**src/rtl/matmul_sched_pkg.sv**
```systemverilog
// Shared types and constants for the matrix-multiplier job scheduler.
//   state_t      : scheduler FSM states
//   addr_t       : RAM address at the default 32-bit width
//   MAX_NUM_REQ  : largest supported requester count
package matmul_sched_pkg;

  localparam int MAX_NUM_REQ        = 8;
  localparam int DEFAULT_ADDR_WIDTH = 32;

  typedef logic [DEFAULT_ADDR_WIDTH-1:0] addr_t;

  typedef enum logic [2:0] {
    IDLE,
    LAUNCH,
    RUN,
    RETIRE,
    ABORT
  } state_t;

endpackage

```
**src/rtl/rr_arbiter.sv**
```systemverilog
// Combinational round-robin arbiter.
// Scans the request vector starting one position after ptr, wrapping modulo N,
// and grants the first set bit.
//   req : request vector, one bit per requester
//   ptr : index of the previous winner; it gets lowest priority this round
//   gnt : one-hot grant, all zero when nothing is requested
module rr_arbiter #(
  parameter int N     = 4,
  parameter int PTR_W = (N > 1) ? $clog2(N) : 1
) (
  input  logic [N-1:0]     req,
  input  logic [PTR_W-1:0] ptr,
  output logic [N-1:0]     gnt
);

  logic             found;
  logic [PTR_W-1:0] idx;

  always_comb begin
    gnt   = '0;
    found = 1'b0;
    idx   = '0;
    // k = 1..N visits ptr+1 first and ptr itself last.
    for (int k = 1; k <= N; k++) begin
      idx = PTR_W'((int'(ptr) + k) % N);
      if (!found && req[idx]) begin
        gnt[idx] = 1'b1;
        found    = 1'b1;
      end
    end
  end

endmodule

```
**src/rtl/matmul_job_scheduler.sv**
```systemverilog
// Shares one matrix_multiplier engine among NUM_REQ requesters.
// A round-robin winner has its X/Y/Z base addresses latched. The engine is
// started and watched until busy falls or the watchdog expires. Then done (and
// err on abort) is pulsed to the owner. Engine local addresses are offset by the
// latched bases on the way to the shared RAM ports.
// Ports:
//   clk, rst                       clock; asynchronous active-high reset
//   req[NUM_REQ]                   level job requests, held until done
//   x_base/y_base/z_base           packed per-requester base addresses
//   grant[NUM_REQ]                 one-hot engine owner for the whole job
//   done[NUM_REQ], err             completion pulse to the owner; err marks abort
//   mm_start, mm_rst               engine start / abort-reset pulses
//   mm_busy, mm_*_addr, mm_z_wen   engine status and local addresses
//   ram_*_addr, ram_z_wen          offset addresses and gated Z write enable
module matmul_job_scheduler
  import matmul_sched_pkg::*;
#(
  parameter int NUM_REQ    = 4,
  parameter int ADDR_WIDTH = 32,
  parameter int MAX_CYCLES = 65535
) (
  input  logic                          clk,
  input  logic                          rst,
  input  logic [NUM_REQ-1:0]            req,
  input  logic [NUM_REQ*ADDR_WIDTH-1:0] x_base,
  input  logic [NUM_REQ*ADDR_WIDTH-1:0] y_base,
  input  logic [NUM_REQ*ADDR_WIDTH-1:0] z_base,
  output logic [NUM_REQ-1:0]            grant,
  output logic [NUM_REQ-1:0]            done,
  output logic                          err,
  output logic                          mm_start,
  output logic                          mm_rst,
  input  logic                          mm_busy,
  input  logic [ADDR_WIDTH-1:0]         mm_x_addr,
  input  logic [ADDR_WIDTH-1:0]         mm_y_addr,
  input  logic [ADDR_WIDTH-1:0]         mm_z_addr,
  input  logic                          mm_z_wen,
  output logic [ADDR_WIDTH-1:0]         ram_x_addr,
  output logic [ADDR_WIDTH-1:0]         ram_y_addr,
  output logic [ADDR_WIDTH-1:0]         ram_z_addr,
  output logic                          ram_z_wen
);

  localparam int PTR_W = (NUM_REQ > 1) ? $clog2(NUM_REQ) : 1;
  localparam int WD_W  = $clog2(MAX_CYCLES + 1);

  if (NUM_REQ < 2 || NUM_REQ > MAX_NUM_REQ) begin : g_num_req_check
    $error("matmul_job_scheduler: NUM_REQ out of supported range");
  end

  // Per-requester views of the packed base buses
  logic [ADDR_WIDTH-1:0] x_base_arr [NUM_REQ];
  logic [ADDR_WIDTH-1:0] y_base_arr [NUM_REQ];
  logic [ADDR_WIDTH-1:0] z_base_arr [NUM_REQ];

  for (genvar gi = 0; gi < NUM_REQ; gi++) begin : g_unpack
    assign x_base_arr[gi] = x_base[gi*ADDR_WIDTH +: ADDR_WIDTH];
    assign y_base_arr[gi] = y_base[gi*ADDR_WIDTH +: ADDR_WIDTH];
    assign z_base_arr[gi] = z_base[gi*ADDR_WIDTH +: ADDR_WIDTH];
  end

  state_t                state_reg,  state_next;
  logic [PTR_W-1:0]      ptr_reg,    ptr_next;
  logic [NUM_REQ-1:0]    grant_reg,  grant_next;
  logic [ADDR_WIDTH-1:0] x_base_reg, x_base_next;
  logic [ADDR_WIDTH-1:0] y_base_reg, y_base_next;
  logic [ADDR_WIDTH-1:0] z_base_reg, z_base_next;
  logic [WD_W-1:0]       wd_reg,     wd_next;

  logic [NUM_REQ-1:0]    arb_gnt;
  logic [PTR_W-1:0]      win_idx;
  logic                  z_wen_en;

  rr_arbiter #(
    .N     (NUM_REQ),
    .PTR_W (PTR_W)
  ) u_arb (
    .req (req),
    .ptr (ptr_reg),
    .gnt (arb_gnt)
  );

  // One-hot to index; the winner becomes the next lowest-priority slot.
  always_comb begin
    win_idx = '0;
    for (int i = 0; i < NUM_REQ; i++) begin
      if (arb_gnt[i]) win_idx = PTR_W'(i);
    end
  end

  always_ff @(posedge clk or posedge rst) begin
    if (rst) begin
      state_reg  <= IDLE;
      ptr_reg    <= PTR_W'(NUM_REQ - 1);
      grant_reg  <= '0;
      x_base_reg <= '0;
      y_base_reg <= '0;
      z_base_reg <= '0;
      wd_reg     <= '0;
    end else begin
      state_reg  <= state_next;
      ptr_reg    <= ptr_next;
      grant_reg  <= grant_next;
      x_base_reg <= x_base_next;
      y_base_reg <= y_base_next;
      z_base_reg <= z_base_next;
      wd_reg     <= wd_next;
    end
  end

  always_comb begin
    state_next  = state_reg;
    ptr_next    = ptr_reg;
    grant_next  = grant_reg;
    x_base_next = x_base_reg;
    y_base_next = y_base_reg;
    z_base_next = z_base_reg;
    wd_next     = wd_reg;
    done        = '0;
    err         = 1'b0;
    mm_start    = 1'b0;
    mm_rst      = 1'b0;
    z_wen_en    = 1'b0;

    unique case (state_reg)
      IDLE: begin
        if (|req) begin
          grant_next  = arb_gnt;
          ptr_next    = win_idx;
          x_base_next = x_base_arr[win_idx];
          y_base_next = y_base_arr[win_idx];
          z_base_next = z_base_arr[win_idx];
          state_next  = LAUNCH;
        end
      end
      LAUNCH: begin
        // Engine busy only rises after this pulse, so it is not looked at here.
        mm_start   = 1'b1;
        wd_next    = '0;
        state_next = RUN;
      end
      RUN: begin
        z_wen_en = 1'b1;
        wd_next  = wd_reg + WD_W'(1);
        if (!mm_busy) begin
          state_next = RETIRE;
        end else if (wd_reg == WD_W'(MAX_CYCLES)) begin
          state_next = ABORT;
        end
      end
      RETIRE: begin
        done        = grant_reg;
        grant_next  = '0;
        x_base_next = '0;
        y_base_next = '0;
        z_base_next = '0;
        state_next  = IDLE;
      end
      ABORT: begin
        mm_rst      = 1'b1;
        done        = grant_reg;
        err         = 1'b1;
        grant_next  = '0;
        x_base_next = '0;
        y_base_next = '0;
        z_base_next = '0;
        state_next  = IDLE;
      end
      default: state_next = IDLE;
    endcase
  end

  assign grant      = grant_reg;
  // Bases are zero outside a job, so these pass the engine address straight through then.
  assign ram_x_addr = x_base_reg + mm_x_addr;
  assign ram_y_addr = y_base_reg + mm_y_addr;
  assign ram_z_addr = z_base_reg + mm_z_addr;
  assign ram_z_wen  = mm_z_wen & z_wen_en;

endmodule

```
**config.mk**
```make
export PLATFORM = ihp-sg13g2
export DESIGN_NAME = matmul_job_scheduler
export DESIGN_NICKNAME = d
export VERILOG_FILES = /design/src/rtl/matmul_sched_pkg.sv /design/src/rtl/rr_arbiter.sv /design/src/rtl/matmul_job_scheduler.sv
export SDC_FILE = /design/constraint.sdc
export NUM_CORES = 1
export LEC_CHECK = 0
export ABC_CLOCK_PERIOD_IN_PS = 2400
export BUFFER_PORTS_ARGS = -buffer_cell sg13g2_buf_1
export CORE_MARGIN = 20
export CORE_UTILIZATION = 47
export CTS_CLUSTER_SIZE = 6
export DETAILED_ROUTE_END_ITERATION = 8
export PLACE_DENSITY = 0.81
export SYNTH_ARGS = -nofsm -noshare
export SYNTH_HDL_FRONTEND = slang
export SYNTH_HIERARCHICAL = 1
export SYNTH_SLANG_ARGS = --single-unit
```
**constraint.sdc**
```tcl
create_clock -name clk -period 2.4 [get_ports clk]
set_input_delay 0.12 -clock clk [delete_from_list [all_inputs] [get_ports clk]]
set_output_delay 0.12 -clock clk [all_outputs]
set_load 0.03 [all_outputs]
```
==> results_dict.tcl, run 1 <==
set metrics [dict create \
    p_per_area_nw_per_um2 596 \
    hp-class "in2reg" \
    avgViaCountPerCell 6.16 \
    cts-root-buf "buf_8" \
    drv_fanout 1 \
    rsz0062_at_grt "yes" \
    grt_overflow 0 \
    core_area_um2 48700 \
    num_vias 16600 \
    clockBufferDepth 3 \
    crit_path_frequent_cell "nor4_2" \
    required_ps 2280 \
    clock_skew_ps 6.77 \
    antenna_left 0 \
    path_cells "nand3_1 > nand3_1 > or3_1 > buf_1 > a21o_2 > a221oi_1 > buf_2 > a221oi_1 > buf_2 > nor4_2 > nor4_2 > nor4_2 > nor4_2 > nor3_2 > xnor2_1 > buf_2" \
    taps 0 \
    yosysUniqueCellTypes 38 \
    peakVddDrop_mv 12.5 \
    cts_tree "done" \
    min_period_ps 2700 \
    slew_viol_final 0 \
    cp-start-kind "register" \
    grt_pass1_vias 15700 \
    cts_buffers 49 \
    cp_slowest_stage_delay_ps 200 \
    synth_cells 1940 \
    tightest_slew_ps 488 \
    syn-cell-area_um2 23300 \
    multiInputGateArea_um2 14300 \
    path_max_fanout 5 \
    status "finished with violations" \
    grt_pass1_wl_um 113000 \
    start_util_pct 47.8 \
    grtUsageTotal_pct 14.1 \
    top_layer "Metal5" \
    portBuffers 595 \
    synth.yosys.seq_area_share_pct 25.5 \
    routedWlPerCell_um 28.8 \
    path_class "reg2out" \
    violations "max-fanout violations, negative setup slack" \
    syn_to_final_growth_pct 31.3 \
    antenna_found_initial 0 \
    cp-end-kind "primary output" \
    finalNetCount 3173 \
    final-seq-area_um2 5950 \
    io_pins 596 \
    cts_sinks 121 \
    drt_iter0_drc 1162 \
    metal2_length_um 37800 \
    finalSetupViolCount 22 \
    finalWorstSetupSlack_ps -298 \
    diodes 0 \
    ys_ff_latch 121 \
    cap_violations 0 \
    layout-drive-gt1-share_pct 8.77 \
    route.detailed.drc 0 \
    avgSynthCellArea_um2 12.0 \
    leakagePower_nw 1340 \
    insertion_delay_ps 370 \
    dr.pass1.iters 5 \
    cp_slowest_cell "dfrbpq_2" \
    metal3_length_um 34200 \
    dieArea_um2 69000 \
    fp-row-count 58 \
    chipWidth_um 263 \
    die_h_um 263 \
    fill_cells 2581 \
    clkTransAtPathRegs_ps 30 \
    fin_util_pct 62.8 \
    critical-path-top-delay-family "simple AND/OR/NAND/NOR gates" \
    fin_crit_sh_pct 112 \
    design_area_um2 30600 \
    max_clock_freq_mhz 371 \
    cp_num_buf_inv 4 \
    crit_arrival_ps 2580 \
    setup-tns-final_ps -2760 \
    metal4_length_um 5490 \
    dp_hpwl_um 61700 \
    htreeDepth 5 \
    dpl_cell_area_um2 26800 \
    wl_um 77500 \
    hold_viol_final 0 \
    grt_max_degree 17 \
    place_congestion 0.644 \
    synth_warnings 4 \
    syn-num-nets 2428 \
    slew_headroom_pct 80.5 \
]
through the flow:
| step | setup WS, ps | std cells | total power, mW | hold WS (ps) |
|---|---|---|---|---|
| 3_5_place_dp | -163 | 2458 | 13.9 | 288 |
| 5_1_grt | -534 | 2690 | 19.3 | -1.69 |
| 6_report | -298 | 2690 | 18.2 | 9.38 |
| 4_1_cts | -273 | 2663 | 17.6 | 0.0108 |
| 3_3_place_gp | -80.0 | 2458 | 13.7 | 285 |
| 2_1_floorplan | 170 | 1940 | 11.3 | 224 |
kinds of logic after synthesis:
| family | after synthesis | synth area share, % |
|---|---|---|
| AO/OA/AOI/OAI | 620 | 27.2 |
| AND/OR/NAND/NOR | 522 | 19.8 |
| buffers and inverters | 471 | 14.5 |
| XOR/XNOR | 187 | 11.7 |
| flip-flops | 121 | 25.5 |
| multiplexers | 19 | 1.48 |
cell type report:
| class | instances | area share [%] |
|---|---|---|
| flip-flops and latches | 121 | 19.5 |
| clock inverters | 7 | 0.125 |
| clock buffers | 49 | 4.92 |
| repair buffers | 946 | 24.8 |
| multi-input cells | 1348 | 46.8 |
| inverters | 219 | 3.92 |
worst reg2reg max path, stage delays in order, from the launching register on:
cell and delay, ps:
dfrbpq_1 160, inv_1 90, buf_1 150, a21oi_2 80
or2_1 110, and3_1 170, inv_1 80, a21o_1 260
buf_2 230, buf_8 130, buf_2 130, o21ai_1 80
dlygate4sd3_1 400, o21ai_1 80
metal layers:
layer	track usage, %	vias to the layer above
Metal1	-	8064
Metal2	34.6	7657
Metal4	1.24	5
Metal3	21.9	845
Metal5	0.00499	-
cells in the mapped netlist (all sizes together):
cell	instances	area, µm²
buf	252	2180
or3	7	88.9
or4	5	72.6
a22oi	168	1820
and4	4	58.1
a221oi	47	682
o21ai	295	2680
or2	21	191
nand3	31	281
and3	17	216
nor2b	8	72.6
mux2	19	345
nor3	32	319
nand2b	115	1040
xnor2	126	1830
dfrbpq	121	5930
and2	35	318
xor2	61	885
inv	219	1190
a21o	35	446
nor4	14	185
nand4	8	87.1
nor2	117	867
nand2	106	780
nand3b	2	25.4
a21oi	75	697
layout by cell type (no fill, tap or decap), types with 5 or more instances in the layout:
master         count
dfrbpq_1         108
nor2_2            15
and2_1            35
dfrbpq_2          13
or3_1              7
nor3_2             9
mux2_1            19
or2_1             21
nand3_1           31
nor4_2            10
buf_16            16
buf_8             47
buf_1            827
dlygate4sd3_1     26
xor2_1            61
xnor2_1          126
or4_1              5
nand2b_1         115
nand4_1            8
a221oi_1          47
and3_1            15
a22oi_1          168
nand2_1           96
buf_4             18
inv_1            223
a21oi_1           45
nor3_1            23
o21ai_1          295
nor2b_1            7
a21o_1            34
nor2_1           102
buf_2             61
a21oi_2           30
nand2_2           10
power breakdown:
group | internal (mW) | switching (mW)
Combinational | 4.17 | 6.60
Clock | 1.98 | 0.842
Sequential | 3.98 | 0.660
path summary, 6_finish.rpt:
path	startpoint	to	slack, ps	cells past startpoint
setup / recovery	z_base_reg[2]	ram_z_addr[31]	-300	16
hold / removal	z_base[82]	z_base_reg[18]	9	3
setup reg to reg	ptr_reg[1]	x_base_reg[1]	120	13
hold reg to reg	wd_reg[12]	wd_reg[12]	290	1
max in group asynchronous	rst	z_base_reg[3]	1650	5
min in group asynchronous	rst	ptr_reg[1]	140	3
repair_timing:
item,4_1_cts,5_1_grt
pin swaps,78,89
resized for setup,94,80
endpoints found under the hold margin,22,2
setup buffers,126,60
setup endpoints to repair,37,52
hold buffers,24,2
Power figures use the tool's default switching activity.
==> run 2, diff against run 1 <==
- ABC_CLOCK_PERIOD_IN_PS: 2400 -> 3450
- CORE_UTILIZATION: 47 -> 50
- PLACE_DENSITY: 0.81 -> 0.83
- clock period: 2.4 -> 3.45 ns (I/O delays scaled with it)
==> run 2 against run 1 <==
Clock skew about the same. Wire length fell by 8.9%. Via count down 8.2%. Sequential share of layout area grew 1.7 points. Critical path depth shrank 3. Cell count is 8.0% lower. The run ends with max-fanout violations unresolved. Sequential power is 30% lower. Count of clock-buffer cells in the layout unchanged. Total power decreased by 37%. Die area shrank 5.1%. Highest routed layer is now Metal4. Register-to-register slack improved by 940 ps.
==> results_dict.tcl, run 2 (same netlist as run 1, synthesis figures left out) <==
set metrics [dict create \
    postCtsHoldBufs 1 \
    max_clock_freq_mhz 333 \
    slew_headroom_pct 74.9 \
    finalPower_mw 11.5 \
    gr-usage-metal2_pct 33.6 \
    num_vias 15200 \
    path_max_fanout 8 \
    required_ps 3280 \
    insertion_delay_ps 370 \
    layout-drive-gt1-share_pct 3.19 \
    cts_tree "done" \
    final-seq-area_um2 5930 \
    dieArea_um2 65500 \
    antenna_left 0 \
    grtUsageTotal_pct 13.6 \
    syn_to_final_growth_pct 20.1 \
    fin_cells 2474 \
    min_period_ps 3000 \
    peakVddDrop_mv 15.9 \
    crit_arrival_ps 2830 \
    clock_skew_ps 6.96 \
    finalSetupViolCount 0 \
    place_congestion 0.647 \
    dp_hpwl_um 60300 \
    post_cts_resized 0 \
    io_pins 596 \
    slew_viol_final 0 \
    cts_sinks 121 \
    leakagePower_nw 1260 \
    dpl_cell_area_um2 26400 \
    hp-class "in2reg" \
    finalNetCount 2957 \
    multiInputGateArea_um2 14000 \
    portBuffers 595 \
    drv_fanout 1 \
    p_per_area_nw_per_um2 410 \
    cts_buffers 49 \
    holdWs_ps 36.9 \
    grt_max_degree 17 \
    status "finished with violations" \
    busiest_layer "Metal2" \
    htreeDepth 5 \
    cap_violations 0 \
    tightest_slew_ps 629 \
    gr-usage-metal4_pct 0.407 \
    fp-row-count 56 \
    fill_cells 2488 \
    dr.pass1.iters 5 \
    hold_viol_final 0 \
    antenna_found_initial 0 \
    setup-tns-final_ps 0 \
    layout_commonest_cell "buf_1" \
    wl_um 70600 \
    cts-root-buf "buf_8" \
    clockBufferDepth 3 \
    grt_overflow 0 \
    taps 0 \
    final_cell_mix "buf_1, o21ai_1, inv_1" \
    chipWidth_um 256 \
    cp-end-kind "primary output" \
    rsz0062_at_grt "no" \
    dp_cells 2417 \
    route.detailed.drc 0 \
    routedWlPerCell_um 28.5 \
    diodes 0 \
    fin_crit_sh_pct 86.9 \
    design_area_um2 28000 \
    violations "max-fanout violations" \
    clkTransAtPathRegs_ps 20 \
    core_area_um2 45600 \
    grt_pass1_wl_um 103000 \
    cp-start-kind "register" \
    die_h_um 256 \
    path_class "reg2out" \
    grt_pass1_vias 14500 \
    cts_setup_buffers 0 \
    start_util_pct 51.1 \
    avgViaCountPerCell 6.15 \
    grt_use_metal3_pct 21.8 \
    drt_iter0_drc 1094 \
]
==> run 2: final timing paths <==
check | end | depth (start not counted) | slack [ps] | startpoint
hold reg to reg | wd_reg[2] | 1 | 290 | wd_reg[2]
min in group asynchronous | x_base_reg[7] | 3 | 290 | rst
hold / removal | z_base_reg[3] | 3 | 40 | z_base[67]
setup reg to reg | y_base_reg[20] | 13 | 1060 | ptr_reg[1]
setup / recovery | ram_z_addr[31] | 13 | 450 | z_base_reg[2]
max in group asynchronous | x_base_reg[19] | 6 | 2390 | rst
==> run 2: critical path, cell delays in order (launching register included) <==
cell and delay [ps]:
dfrbpq_1 250, nand3_1 70, nand3_1 110, or3_1 200, a21o_2 170, a221oi_1 320, a21oi_1 240, nor4_1 270
nor4_1 150, nor3_1 230, a21oi_2 70, nor3_2 110, xnor2_1 100, buf_1 170
==> run 2: where the power goes <==
group | switching [mW] | total [mW] | internal [mW]
sequential | 0.506 | 3.26 | 2.76
combinational | 4.12 | 6.28 | 2.16
clock | 0.557 | 1.94 | 1.38
==> run 2: routing by layer <==
metal / part of all wire (%) / wire length, µm / vias up
Metal5: 0 / 0 / -
Metal4: 5.1 / 3620 / 0
Metal3: 46 / 32500 / 620
Metal2: 49 / 34400 / 6970
Metal1: - / - / 7624
==> run 2: through the flow <==
step / setup slack, ps / utilization (%)
floorplan: 997 / -
global placement: 850 / 57.9
detailed placement: 798 / 57.9
CTS: 457 / 61.3
global route: 227 / 61.3
finish: 451 / 61.3
==> run 2: area by class of cell <==
class                           instances  area share (%)
Inverter                              219            4.27
Clock inverter                          7           0.136
Multi-Input combinational cell       1348            50.0
Timing Repair Buffer                  730            19.0
Clock buffer                           49            5.38
Sequential cell                       121            21.2
==> run 3, diff against run 2 <==
- ABC_AREA: unset -> 1
- ABC_CLOCK_PERIOD_IN_PS: 3450 -> 2700
- CORE_UTILIZATION: 50 -> 46
- PLACE_DENSITY: 0.83 -> 0.81
- TNS_END_PERCENT: unset -> 10
- clock period: 3.45 -> 2.7 ns (I/O delays scaled with it)
==> run 3 against run 2 <==
The run ends with max-fanout violations, negative setup slack unresolved. Setup slack lost 660 ps. Synthesized cell count down 2.8%. Via count grew 5.6%. Die area increased by 2.0%. Design area is 7.8% higher. Hold slack gained 0.89 ps. Critical path type unchanged. Critical endpoint is now ram_z_addr[30].
==> results_dict.tcl, run 3 <==
set metrics [dict create \
    status "finished with violations" \
    violations "max-fanout violations, negative setup slack" \
    syn_to_final_growth_pct 37.5 \
    fin_cells 2798 \
    chipWidth_um 258 \
    finalSetupViolCount 25 \
    grt_max_degree 17 \
    synth_top_cell_area_share_pct 27.0 \
    clockBufferDepth 3 \
    cp_slowest_stage_delay_ps 190 \
    taps 0 \
    slew_viol_final 0 \
    start_util_pct 46.7 \
    critical-path-top-delay-family "simple AND/OR/NAND/NOR gates" \
    cts_sinks 121 \
    grt_pass1_vias 15200 \
    avgSynthCellArea_um2 11.6 \
    layout_commonest_cell "buf_1" \
    dp_hpwl_um 59700 \
    yosysTopAreaCell "dfrbpq_1" \
    cts_buffers 49 \
    insertion_delay_ps 370 \
    place_congestion 0.649 \
    final_cell_mix "buf_1, nand2_1, inv_1" \
    path_class "reg2out" \
    routedWlPerCell_um 26.4 \
    antenna_found_initial 1 \
    htreeDepth 5 \
    min_period_ps 2910 \
    fp-row-count 57 \
    finalWorstSetupSlack_ps -205 \
    fill_cells 2464 \
    num_vias 16100 \
    synth_cells 1885 \
    required_ps 2570 \
    avgViaCountPerCell 5.74 \
    ys_ff_latch 121 \
    portBuffers 595 \
    dr.pass1.iters 5 \
    die_h_um 258 \
    crit_path_frequent_cell "nand2_2" \
    hold_viol_final 0 \
    clkTransAtPathRegs_ps 20 \
    syn-num-nets 2373 \
    synth_area_leaders "dfrbpq_1, nand2_1, o21ai_1, mux2_1, a21oi_1" \
    yosys.cell_count.top_type "nand2_1" \
    hp-class "in2reg" \
    cp-start-kind "register" \
    grtUsageTotal_pct 13.9 \
    dp_cells 2534 \
    clock_skew_ps 12.3 \
    r2r_slack_ps 260 \
    min_from "x_base[48]" \
    r2r-end "z_base_reg[13]" \
    dp_slack_ps 48.8 \
    cts_tree "done" \
    grt_overflow 0 \
    fin_crit_sh_pct 108 \
    drt_iter0_drc 986 \
    cp_slowest_cell "dfrbpq_2" \
    rsz0062_at_grt "yes" \
    drv_fanout 1 \
    cap_violations 0 \
    cp-end-kind "primary output" \
    synthTopCellsByCount "nand2_1, inv_1, o21ai_1" \
    cts-root-buf "buf_8" \
    wl_um 73800 \
    cp_num_buf_inv 3 \
    core_area_um2 47000 \
    hold_end "x_base_reg[16]" \
    io_pins 596 \
    max_clock_freq_mhz 344 \
    synth.yosys.seq_area_share_pct 27.0 \
    tightest_slew_ps 503 \
    finalNetCount 3279 \
    slew_headroom_pct 79.9 \
    route.detailed.drc 0 \
    r2r_cells 17 \
    grt_pass1_wl_um 107000 \
    antenna_left 0 \
    r2r_start "ptr_reg[0]" \
    yosysUniqueCellTypes 32 \
    path_max_fanout 3 \
    crit_arrival_ps 2770 \
    synth_flop_cell "dfrbpq_1" \
    holdPathStages 5 \
    synth_warnings 4 \
    dieArea_um2 66800 \
    layout-drive-gt1-share_pct 13.0 \
    syn-cell-area_um2 21900 \
]
==> run 3: changes by cell type after synthesis, sizes merged, moves of 35 or more <==
cell / delta
a21o: -35
a21oi: +57
a221oi: -46
a22oi: -91
buf: -149
mux2: +58
nand2: +317
nand3: +45
o21ai: -122
xnor2: -68
==> run 3: cell families (layout without fill, tap and decap cells) <==
| group | count (synthesis) | count (layout) | synth area share, % |
|---|---|---|---|
| other | 0 | 2 | 0 |
| muxes | 77 | 77 | 6.37 |
| xor gates and xnor gates | 99 | 99 | 6.55 |
| buffers and inverters | 346 | 1257 | 10.4 |
| and+or+nand+nor | 859 | 859 | 33.1 |
| DFF | 121 | 121 | 27.0 |
| AOI/OAI and AO/OA | 383 | 383 | 16.6 |
==> run 3: layer usage <==
layer	track usage (%)	vias up	routed length, µm
Metal3	20.9	790	30500
Metal1	-	7937	-
Metal5	0	-	75
Metal2	35.0	7334	37600
Metal4	1.05	8	5560
==> run 3: worst max-delay path by stage <==
stage / startpoint / to / slack, ps / cells after the start
floorplan: rst / grant[0] / 280 / 1
global placement: mm_y_addr[1] / ram_y_addr[31] / 160 / 39
detailed placement: mm_y_addr[1] / ram_y_addr[31] / 50 / 39
CTS: x_base_reg[0] / ram_x_addr[18] / -100 / 28
global route: z_base_reg[1] / ram_z_addr[18] / -470 / 29
finish: z_base_reg[0] / ram_z_addr[30] / -210 / 34
==> run 3: worst min-delay path: cells and delay by family <==
family,cells,cell delay (ps)
compound gates,1,60
simple gates,2,80
buf+inv,2,80
==> run 3: repair_timing <==
| item | in CTS | in global routing |
|---|---|---|
| pin swaps | 10 | 18 |
| setup buffers | 226 | 22 |
| hold buffers | 1 | 0 |
| gates cloned | 0 | 0 |
| gates resized for setup | 47 | 86 |
| setup endpoints to repair | 20 | 41 |
| hold endpoints to repair | 2 | 0 |
==> run 3: final cells by class <==
| cell class | instances | area (µm²) | share of cell area, % |
|---|---|---|---|
| clock buffers | 49 | 1500 | 4.98 |
| repair buffers | 958 | 7360 | 24.4 |
| clock inverters | 7 | 38.1 | 0.126 |
| flip-flops and latches | 121 | 5940 | 19.7 |
| multi-input cells | 1418 | 13900 | 45.9 |
| diodes | 2 | 10.9 | 0.0361 |
| inverters | 243 | 1470 | 4.86 |
==> run 3: metrics by stage <==
step	area [µm²]	utilization (%)	hold WS (ps)	setup TNS, ps
finish	30200	64.3	37.8	-2730
global route	30200	64.3	38.5	-9730
CTS	30000	63.9	20.0	-767
detailed placement	26700	56.8	293	0
global placement	26700	56.8	283	0
floorplan	21900	-	250	0
Power of run 3 is left out: the tool's default activity adds up to more than one toggle a clock period on the data nets, which glitch-free logic cannot reach.
